## config.mk

```make
export PLATFORM = ihp-sg13g2
export DESIGN_NAME = muldiv_seq
export DESIGN_NICKNAME = d
export VERILOG_FILES = /design/src/rtl/muldiv_seq.sv
export SDC_FILE = /design/constraint.sdc
export NUM_CORES = 1
export LEC_CHECK = 0
export BUFFER_PORTS_ARGS = -buffer_cell sg13g2_buf_4
export CAP_MARGIN = 20
export CORE_AREA = 24 24 303 306
export DETAILED_ROUTE_END_ITERATION = 12
export DIE_AREA = 0 0 327 330
export GPL_TIMING_DRIVEN = 0
export PLACE_DENSITY = 0.79
export SYNTH_ARGS = -nofsm -noshare
export SYNTH_HDL_FRONTEND = slang
export SYNTH_SLANG_ARGS = --single-unit
```

## constraint.sdc

```tcl
create_clock -name clk -period 3.1 [get_ports clk]
set_clock_uncertainty 0.1 [all_clocks]
set_input_delay 0.155 -clock clk [delete_from_list [all_inputs] [get_ports clk]]
set_output_delay 0.155 -clock clk [all_outputs]
set_load 0.02 [all_outputs]
```

## src/rtl/muldiv_seq.sv

```systemverilog
// Iterative signed multiply/divide unit for the execute stage. It uses shift-add
// multiply and restoring divide on operand magnitudes, then applies a sign fix-up cycle.
module muldiv_seq #(
  parameter int         N         = 32,
  parameter logic [4:0] ALUOP_MUL = 5'd12,
  parameter logic [4:0] ALUOP_DIV = 5'd13
) (
  input  logic         clk,
  input  logic         rst,
  input  logic         start,
  input  logic [4:0]   aluop,
  input  logic [N-1:0] s,
  input  logic [N-1:0] t,
  input  logic         flush,
  output logic         busy,
  output logic         done,
  output logic [N-1:0] result_lo,
  output logic [N-1:0] result_hi,
  output logic         overflow
);

  localparam int            CW      = (N > 1) ? $clog2(N) : 1;
  localparam logic [CW-1:0] LAST    = CW'(N - 1);
  localparam logic [N-1:0]  MIN_VAL = {1'b1, {(N-1){1'b0}}};

  typedef enum logic [1:0] {IDLE, CALC, FIX} state_t;

  state_t         state_q, state_d;
  logic [CW-1:0]  count_q, count_d;
  logic           is_div_q, is_div_d;
  logic           sign_s_q, sign_s_d;
  logic           sign_t_q, sign_t_d;
  logic           min_ovf_q, min_ovf_d;
  logic [2*N-1:0] opa_q, opa_d;
  logic [2*N-1:0] acc_q, acc_d;
  logic [N-1:0]   opb_q, opb_d;
  logic [N-1:0]   rem_q, rem_d;
  logic [N-1:0]   quo_q, quo_d;
  logic           busy_q, busy_d;
  logic           done_q, done_d;
  logic           ovf_q, ovf_d;
  logic [N-1:0]   lo_q, lo_d;
  logic [N-1:0]   hi_q, hi_d;

  logic [N-1:0]   abs_s, abs_t, quo_fix, rem_fix;
  logic [N:0]     rem_sh, div_diff;
  logic [2*N-1:0] prod_fix;
  logic           accept, neg;

  always_comb begin
    state_d   = state_q;
    count_d   = count_q;
    is_div_d  = is_div_q;
    sign_s_d  = sign_s_q;
    sign_t_d  = sign_t_q;
    min_ovf_d = min_ovf_q;
    opa_d     = opa_q;
    opb_d     = opb_q;
    acc_d     = acc_q;
    rem_d     = rem_q;
    quo_d     = quo_q;
    busy_d    = busy_q;
    done_d    = 1'b0;
    lo_d      = lo_q;
    hi_d      = hi_q;
    ovf_d     = ovf_q;

    abs_s    = s[N-1] ? ({N{1'b0}} - s) : s;
    abs_t    = t[N-1] ? ({N{1'b0}} - t) : t;
    neg      = sign_s_q ^ sign_t_q;
    // The next dividend bit always sits at opa_q[N-1] because the dividend shifts left each step.
    rem_sh   = {rem_q, opa_q[N-1]};
    div_diff = rem_sh - {1'b0, opb_q};
    prod_fix = neg ? ({(2*N){1'b0}} - acc_q) : acc_q;
    quo_fix  = neg ? ({N{1'b0}} - quo_q) : quo_q;
    rem_fix  = sign_s_q ? ({N{1'b0}} - rem_q) : rem_q;
    accept   = start && !flush && ((aluop == ALUOP_MUL) || (aluop == ALUOP_DIV));

    unique case (state_q)
      IDLE: begin
        if (accept) begin
          is_div_d  = (aluop == ALUOP_DIV);
          sign_s_d  = s[N-1];
          sign_t_d  = t[N-1];
          min_ovf_d = (s == MIN_VAL) && (t == '1);
          opa_d     = {{N{1'b0}}, abs_s};
          opb_d     = abs_t;
          acc_d     = '0;
          rem_d     = '0;
          quo_d     = '0;
          count_d   = '0;
          // Divide-by-zero completes immediately and never enters the iteration loop.
          if ((aluop == ALUOP_DIV) && (t == '0)) begin
            done_d = 1'b1;
            lo_d   = '0;
            hi_d   = s;
            ovf_d  = 1'b1;
          end else begin
            state_d = CALC;
            busy_d  = 1'b1;
          end
        end
      end

      CALC: begin
        if (flush) begin
          state_d = IDLE;
          busy_d  = 1'b0;
        end else begin
          count_d = count_q + CW'(1);
          if (count_q == LAST) state_d = FIX;
          if (is_div_q) begin
            rem_d = div_diff[N] ? rem_sh[N-1:0] : div_diff[N-1:0];
            quo_d = {quo_q[N-2:0], ~div_diff[N]};
            opa_d = opa_q << 1;
          end else begin
            if (opb_q[0]) acc_d = acc_q + opa_q;
            opa_d = opa_q << 1;
            opb_d = opb_q >> 1;
          end
        end
      end

      FIX: begin
        state_d = IDLE;
        busy_d  = 1'b0;
        if (!flush) begin
          done_d = 1'b1;
          if (is_div_q && min_ovf_q) begin
            lo_d  = MIN_VAL;
            hi_d  = '0;
            ovf_d = 1'b1;
          end else if (is_div_q) begin
            lo_d  = quo_fix;
            hi_d  = rem_fix;
            ovf_d = 1'b0;
          end else begin
            lo_d  = prod_fix[N-1:0];
            hi_d  = prod_fix[2*N-1:N];
            ovf_d = (prod_fix[2*N-1:N] != {N{prod_fix[N-1]}});
          end
        end
      end

      default: begin
        state_d = IDLE;
        busy_d  = 1'b0;
      end
    endcase
  end

  always_ff @(posedge clk) begin
    if (rst) begin
      state_q   <= IDLE;
      count_q   <= '0;
      is_div_q  <= 1'b0;
      sign_s_q  <= 1'b0;
      sign_t_q  <= 1'b0;
      min_ovf_q <= 1'b0;
      opa_q     <= '0;
      opb_q     <= '0;
      acc_q     <= '0;
      rem_q     <= '0;
      quo_q     <= '0;
      busy_q    <= 1'b0;
      done_q    <= 1'b0;
      lo_q      <= '0;
      hi_q      <= '0;
      ovf_q     <= 1'b0;
    end else begin
      state_q   <= state_d;
      count_q   <= count_d;
      is_div_q  <= is_div_d;
      sign_s_q  <= sign_s_d;
      sign_t_q  <= sign_t_d;
      min_ovf_q <= min_ovf_d;
      opa_q     <= opa_d;
      opb_q     <= opb_d;
      acc_q     <= acc_d;
      rem_q     <= rem_d;
      quo_q     <= quo_d;
      busy_q    <= busy_d;
      done_q    <= done_d;
      lo_q      <= lo_d;
      hi_q      <= hi_d;
      ovf_q     <= ovf_d;
    end
  end

  assign busy      = busy_q;
  assign done      = done_q;
  assign result_lo = lo_q;
  assign result_hi = hi_q;
  assign overflow  = ovf_q;

endmodule

```

==> results of run 1 <==
## repair_timing
item	in CTS	in global routing
cloned	0	0
resized for setup	214	192
setup endpoints to repair	120	155
setup buffers	456	135
pin swaps	149	196
hold buffers	5	1
endpoints found under the hold margin	5	1
## layer usage
layer / global-route usage / vias to the layer above / part of all wire
Metal5: 0.003637 / - / 0.013
Metal4: 0.04222 / 151 / 0.15
Metal3: 0.2600 / 2449 / 0.43
Metal2: 0.3728 / 13172 / 0.40
Metal1: - / 13533 / -
## synth_stat cells (all sizes together)
cell type  number
nand4          27
or4             9
and4            3
mux2            8
and3            8
a22oi         116
o21ai         287
and2           39
nand2b         65
a221oi         68
inv           118
nand2         376
a21oi         306
nor2          447
or3             8
buf           462
xnor2         223
xor2           98
nor4           48
nand3         103
tiehi           1
nand3b         12
nor2b          49
dfrbpq        302
a21o           55
or2            41
nor3          163
## final timing paths
kind	end	slack [ns]	depth (start not counted)
max	overflow$_SDFFE_PP0P_	-0.71	25
min	result_hi[25]$_SDFFE_PP0P_	0.07	3
max reg2reg	overflow$_SDFFE_PP0P_	-0.71	25
min reg2reg	result_lo[30]$_SDFFE_PP0P_	0.20	2
## logic make-up (layout without fill, tap and decap cells)
group	Yosys count	count (layout)
AO/OA/AOI/OAI	832	832
XOR/XNOR	321	321
buffers and inverters	580	1340
flip-flops	302	302
multiplexers	8	8
other	1	302
AND/OR/NAND/NOR	1398	1398
## power by group
group	internal [mW]	total [mW]	switching, mW
Sequential	5.29	5.30	0.00379
Clock	2.30	3.59	1.29
Combinational	0.304	0.714	0.409
## through the flow
stage                     total power, mW  std cells  worst slack, ns
final                               9.603       4503          -0.7067
after global routing                9.780       4503          -0.8120
after global placement              5.817       3858          -0.9007
after floorplan                     5.662       3743         0.002707
after detailed placement            5.852       4061           -1.011
after CTS                           9.489       4503          -0.4310
## sequential cells by signal, indices dropped and copies added, names as in the netlist
signal and count:
acc_q 64, busy 1, count_q 5, done 1
is_div_q 1, min_ovf_q 1, opa_q 64, opb_q 32
overflow 1, quo_q 32, rem_q 32, result_hi 32
result_lo 32, sign_s_q 1, sign_t_q 1, state_q 2
## critical path, cell delays in order, from the launching register on
cell and delay, ns:
sg13g2_dfrbpq_2 0.19, sg13g2_nor4_2 0.19, sg13g2_buf_1 0.12, sg13g2_nand4_1 0.10, sg13g2_buf_4 0.11, sg13g2_nor4_2 0.17
sg13g2_nand4_1 0.16, sg13g2_buf_2 0.13, sg13g2_nor4_2 0.15, sg13g2_buf_1 0.11, sg13g2_nand4_1 0.10, sg13g2_buf_2 0.12
sg13g2_nor4_2 0.22, sg13g2_and2_2 0.18, sg13g2_nand3_1 0.09, sg13g2_buf_4 0.11, sg13g2_or2_1 0.17, sg13g2_nor3_2 0.12
sg13g2_nand2b_1 0.14, sg13g2_nand2_2 0.08, sg13g2_xor2_1 0.16, sg13g2_and4_1 0.19, sg13g2_nand3_1 0.09, sg13g2_o21ai_1 0.15
sg13g2_and3_2 0.18, sg13g2_nor4_2 0.05
## area by class of cell
cell class / instances / area, sq um
buffer: 406 / 3182
timing repair buffer: 766 / 7356
clock inverter: 1 / 7.258
clock buffer: 49 / 2223
tie: 302 / 2192
fill: 3595 / 20640
multi-input combinational: 2559 / 25860
inverter: 118 / 647.7
sequential: 302 / 14840
==> results.yml, run 1 <==
outcome:
  outcome: "finished, violations left"
  failed_checks: "setup timing"
cts:
  cts.htree.levels: 3
  cts_inserted_buffers: 47
  clk_pin_slew_ns: 0.03
  tritoncts: "built"
  cts.sinks: 302
  clk_root_buffer_cell: "sg13g2_buf_16"
  insertion_delay_ns: 0.28
  cts_max_path_bufs: 3
global_routing:
  largest_net_degree_at_the_start_of_global_routing: 9
  grt_first_pass_wirelength_um: 204000
  global_route.overflow_total: 0
  antenna_found_initial: 0
  gr-usage-all-layers: 0.1658
  via_count_of_the_first_global_routing_pass: 26779
place:
  gpl_congestion: 0.5755
  detailed_placement_hpwl_um: 103300
  placed_area_sq_mm: 0.04910
  io_buffer_count: 115
finish:
  final_cell_mix: "903 x sg13g2_buf_1, 402 x sg13g2_nor2_1, 359 x sg13g2_nand2_1"
  layout.core_utilization: 0.7318
  mostFrequentLayoutCell: "sg13g2_buf_1"
  nets: 4575
  insertedDiodeCount: 0
  area.growth.synth_to_final_pct: 28.64
  fin_area_sq_mm: 0.05631
  final_layout_size_suffix_gt1_frac: 0.1228
drt:
  ant_nets: 0
  iter_0_drt_violations: 3140
  detail_route.first_pass.iterations: 5
  vias_after_detailed_routing: 29305
  wl_metal3_um: 61070
  wl_um: 141400
  dr_wl_metal4_um: 21550
  wl_metal2_um: 56970
  avgViaCountPerCell: 6.508
  post-route-drc-count: 0
  route.detailed.wl_per_inst_um: 31.40
logic_synthesis:
  synth_mux_area_frac: 0.003316
  synth_xor_area_frac: 0.1064
  synth_comb_area_leader: "simple AND/OR/NAND/NOR gates"
  post_synth_and_or_nand_nor_area_fraction: 0.2661
  synth.top_cells.by_area: "sg13g2_dfrbpq_1 34%, sg13g2_nor2_1 7.4%, sg13g2_xnor2_1 7.4%, sg13g2_buf_1 7.0%, sg13g2_a21oi_1 6.3%"
  synth_largest_area_cell: "sg13g2_dfrbpq_1"
  yosysUniqueCellTypes: 35
  ys_warn_count: 1
  syn_avg_cell_area_sq_um: 12.72
  synth-seq-area-share: 0.3380
  synth-seq-cells: 302
  synthCells: 3442
  compound_gate_portion_of_the_synthesized_area: 0.1902
  synth.top_cell.area_share: 0.3380
  synthesis.area_sq_mm: 0.04378
sta:
  hold_ws_ns: 0.07277
  max_slew.worst_pin.slew_ns: 0.4095
  grt_setup_unrepaired: "true"
  final_period_minus_worst_setup_slack_ns: 3.807
  final_hold_viol_count: 0
  drv_slew: 0
  max_slew_margin: 0.8367
  max_fanout_violation_count: 0
  max_freq_mhz: 262.7
  setup_ws_ns: -0.7067
  setup_violations: 84
  setup_tns_ns: -26.90
  post-route-period-util: 1.228
pwr:
  vdd.ir_drop.worst_v: 0.008902
  p_leak_nw: 1645
  power.density_mw_per_mm2: 170.5
setup_path:
  crit_arrival_ns: 3.86
  startpoint_type: "flop"
  cp-end-kind: "flop"
  worstReg2RegStart: "acc_q[1]$_SDFFE_PP0P_"
  worst_ep_required_time_ns: 3.15
  worst-setup-path-type: "flop to flop"
  critical_path.max_fanout: 6
  worst_setup_path_startpoint: "acc_q[1]$_SDFFE_PP0P_"
floorplanning:
  dieArea_sq_mm: 0.1079
  fp.dieW_um: 327
  design.core.area_sq_mm: 0.07695
  number_of_tapcells: 0
  height_of_the_die_um: 330
  num_rows: 73
  floorplan.initialDensity: 0.5689
  design.portCount: 140
run:
  cap_violations: 0
hold_path:
  timing.hold.worst.start: "s[25]"
  worstHoldPathType: "input port to flop"
Power figures use the tool's default switching activity.
==> run 2: changes to the inputs <==
--- a/config.mk
+++ b/config.mk
@@ -8,10 +8,11 @@
 export BUFFER_PORTS_ARGS = -buffer_cell sg13g2_buf_4
 export CAP_MARGIN = 20
 export CORE_AREA = 24 24 303 306
+export CTS_CLUSTER_DIAMETER = 80
 export DETAILED_ROUTE_END_ITERATION = 12
 export DIE_AREA = 0 0 327 330
 export GPL_TIMING_DRIVEN = 0
-export PLACE_DENSITY = 0.79
+export PLACE_DENSITY = 0.77
 export SYNTH_ARGS = -nofsm -noshare
 export SYNTH_HDL_FRONTEND = slang
 export SYNTH_SLANG_ARGS = --single-unit
==> run 2 against run 1 <==
The flow still finishes with violations (setup timing); die area stayed put; register-to-register slack improved by 0.09 ns; non-clock buffer count is 26 higher; first-iteration DRC count down 6.8%; sequential power about the same; cell area increased by 1.2%; utilization increased by 0.88 points; maximum frequency shrank 2.1%; wire length is essentially flat; worst hold slack worse by 0.0089 ns.
==> results.yml, run 2 (synthesized netlist as in run 1, its figures left out) <==
setup_path:
  cp_slowest_stage_delay_ns: 0.18
  worst_ep_required_time_ns: 3.15
  worst-setup-path-type: "input port to flop"
  most_used_cell_along_the_critical_path: "sg13g2_buf_1"
  startpoint_type: "input port"
  critical_path.n_buffers_inverters: 29
  crit_family: "buffers and inverters"
  timing.critical_path.slowest_stage_cell: "sg13g2_nor4_2"
  crit_arrival_ns: 3.94
  critical_path.max_fanout: 2
  cp-end-kind: "flop"
place:
  io_buffer_count: 115
  detailed_placement_hpwl_um: 104200
  gpl_congestion: 0.5580
sta:
  setup_tns_ns: -34.12
  max_freq_mhz: 257.1
  setup_ws_ns: -0.7900
  grt_setup_unrepaired: "true"
  final_hold_viol_count: 0
  setup_violations: 118
  final_period_minus_worst_setup_slack_ns: 3.890
  max_slew.worst_pin.slew_ns: 0.4083
  drv_slew: 0
  post-route-period-util: 1.255
  max_fanout_violation_count: 0
  max_slew_margin: 0.8372
global_routing:
  largest_net_degree_at_the_start_of_global_routing: 11
  antenna_found_initial: 0
  gr-usage-all-layers: 0.1614
  grt_first_pass_wirelength_um: 198900
  global_route.overflow_total: 0
  via_count_of_the_first_global_routing_pass: 26271
cts:
  clk_root_buffer_cell: "sg13g2_buf_16"
  cts_max_path_bufs: 3
  cts.htree.levels: 3
  cts_inserted_buffers: 49
  clk_pin_slew_ns: 0.03
  insertion_delay_ns: 0.28
  tritoncts: "built"
  cts.sinks: 302
pwr:
  power.density_mw_per_mm2: 170.1
  vdd.ir_drop.worst_v: 0.009027
  p_leak_nw: 1602
floorplanning:
  number_of_tapcells: 0
  design.portCount: 140
  floorplan.initialDensity: 0.5689
  num_rows: 73
  height_of_the_die_um: 330
  fp.dieW_um: 327
  design.core.area_sq_mm: 0.07695
  dieArea_sq_mm: 0.1079
finish:
  final_cell_mix: "917 x sg13g2_buf_1, 407 x sg13g2_nor2_1, 366 x sg13g2_nand2_1"
  mostFrequentLayoutCell: "sg13g2_buf_1"
  layout.core_utilization: 0.7406
  area.growth.synth_to_final_pct: 30.19
  filler_cell_count: 3634
  regs_by_ff_count: "acc_q x64, opa_q x64"
  nets: 4603
  insertedDiodeCount: 0
  final_layout_size_suffix_gt1_frac: 0.1203
drt:
  detail_route.first_pass.iterations: 5
  route.detailed.wl_per_inst_um: 31.18
  post-route-drc-count: 0
  dr_wl_metal4_um: 19790
  avgViaCountPerCell: 6.428
  iter_0_drt_violations: 2928
  wl_metal2_um: 58270
  ant_nets: 0
  wl_metal3_um: 61760
  vias_after_detailed_routing: 29163
  wl_um: 141500
outcome:
  failed_checks: "setup timing"
  outcome: "finished, violations left"
run:
  cap_violations: 0
hold_path:
  worstHoldPathType: "input port to flop"
run 2: cell types whose count changed in the layout (fill, tap and decap cells not counted), sizes merged:
cell / previous run / this run
buf: 1215 / 1245
inv: 119 / 125
dlygate4sd3: 6 / 4
run 2: final cells by class:
class,instances,area (sq um),share of cell area
Clock buffer,51,2292,0.04021
Multi-Input combinational cell,2559,25710,0.4512
Tie cell,302,2192,0.03846
Timing Repair Buffer,793,7963,0.1397
Buffer,405,3293,0.05778
Inverter,118,649.6,0.01140
Sequential cell,302,14850,0.2605
Clock inverter,7,41.73,0.0007323
run 2: final timing paths:
check                           slack (ns)                      start                        end  cells past startpoint
worst min register to register        0.20  result_lo[7]$_SDFFE_PP0P_  result_lo[7]$_SDFFE_PP0P_                      2
worst max register to register       -0.62      acc_q[3]$_SDFFE_PP0P_      overflow$_SDFFE_PP0P_                     27
worst max-delay path                 -0.79                       t[3]     opb_q[21]$_SDFFE_PP0P_                     43
worst min-delay path                  0.06                       s[4]  result_hi[4]$_SDFFE_PP0P_                      3
run 2: worst reg2reg max path: stages, from the launching register on:
cell,delay (ns)
sg13g2_dfrbpq_1,0.23
sg13g2_nor4_2,0.17
sg13g2_buf_1,0.11
sg13g2_nand4_1,0.10
sg13g2_buf_2,0.12
sg13g2_nor4_2,0.18
sg13g2_nand4_1,0.13
sg13g2_buf_2,0.12
sg13g2_nor4_2,0.17
sg13g2_nand4_1,0.13
sg13g2_buf_2,0.12
sg13g2_nor4_2,0.22
sg13g2_and2_2,0.18
sg13g2_nand3_1,0.10
sg13g2_buf_4,0.11
sg13g2_buf_1,0.08
sg13g2_buf_1,0.07
sg13g2_nand2b_1,0.10
sg13g2_nor4_2,0.16
sg13g2_nor2_2,0.06
sg13g2_xnor2_1,0.11
sg13g2_buf_2,0.13
sg13g2_nand2_1,0.06
sg13g2_nor4_1,0.12
sg13g2_nand3_1,0.12
sg13g2_o21ai_1,0.06
sg13g2_and3_2,0.19
sg13g2_nor4_2,0.05
run 2: per-layer routing:
layer	share of wire	vias up	global-route usage
Metal5	0.012	-	0.004460
Metal4	0.14	160	0.03210
Metal3	0.44	2252	0.2608
Metal2	0.41	13152	0.3613
Metal1	-	13599	-
run 2: power by group:
| group | switching, mW | internal (mW) | total, mW |
|---|---|---|---|
| Sequential | 0.00353 | 5.29 | 5.30 |
| Combinational | 0.415 | 0.305 | 0.720 |
| Clock | 1.30 | 2.38 | 3.68 |
run 2: timing repair:
action,in CTS,in global routing
setup buffers,361,250
pin swaps,163,214
endpoints found under the setup margin,117,154
hold buffers,4,0
gates resized for setup,199,232
endpoints found under the hold margin,5,0
run 2: per-stage QoR:
stage | setup WS [ns] | std cells | power (mW) | area, sq um | hold slack (ns)
after floorplan | 0.002707 | 3743 | 5.662 | 45960 | 0.1608
after global placement | -0.8460 | 3858 | 5.818 | 47630 | 0.1863
after detailed placement | -1.024 | 4060 | 5.854 | 49100 | 0.1890
after CTS | -0.4336 | 4413 | 9.566 | 54700 | 0.008304
after global routing | -0.9783 | 4537 | 9.875 | 56990 | 0.01325
final | -0.7900 | 4537 | 9.697 | 56990 | 0.06391
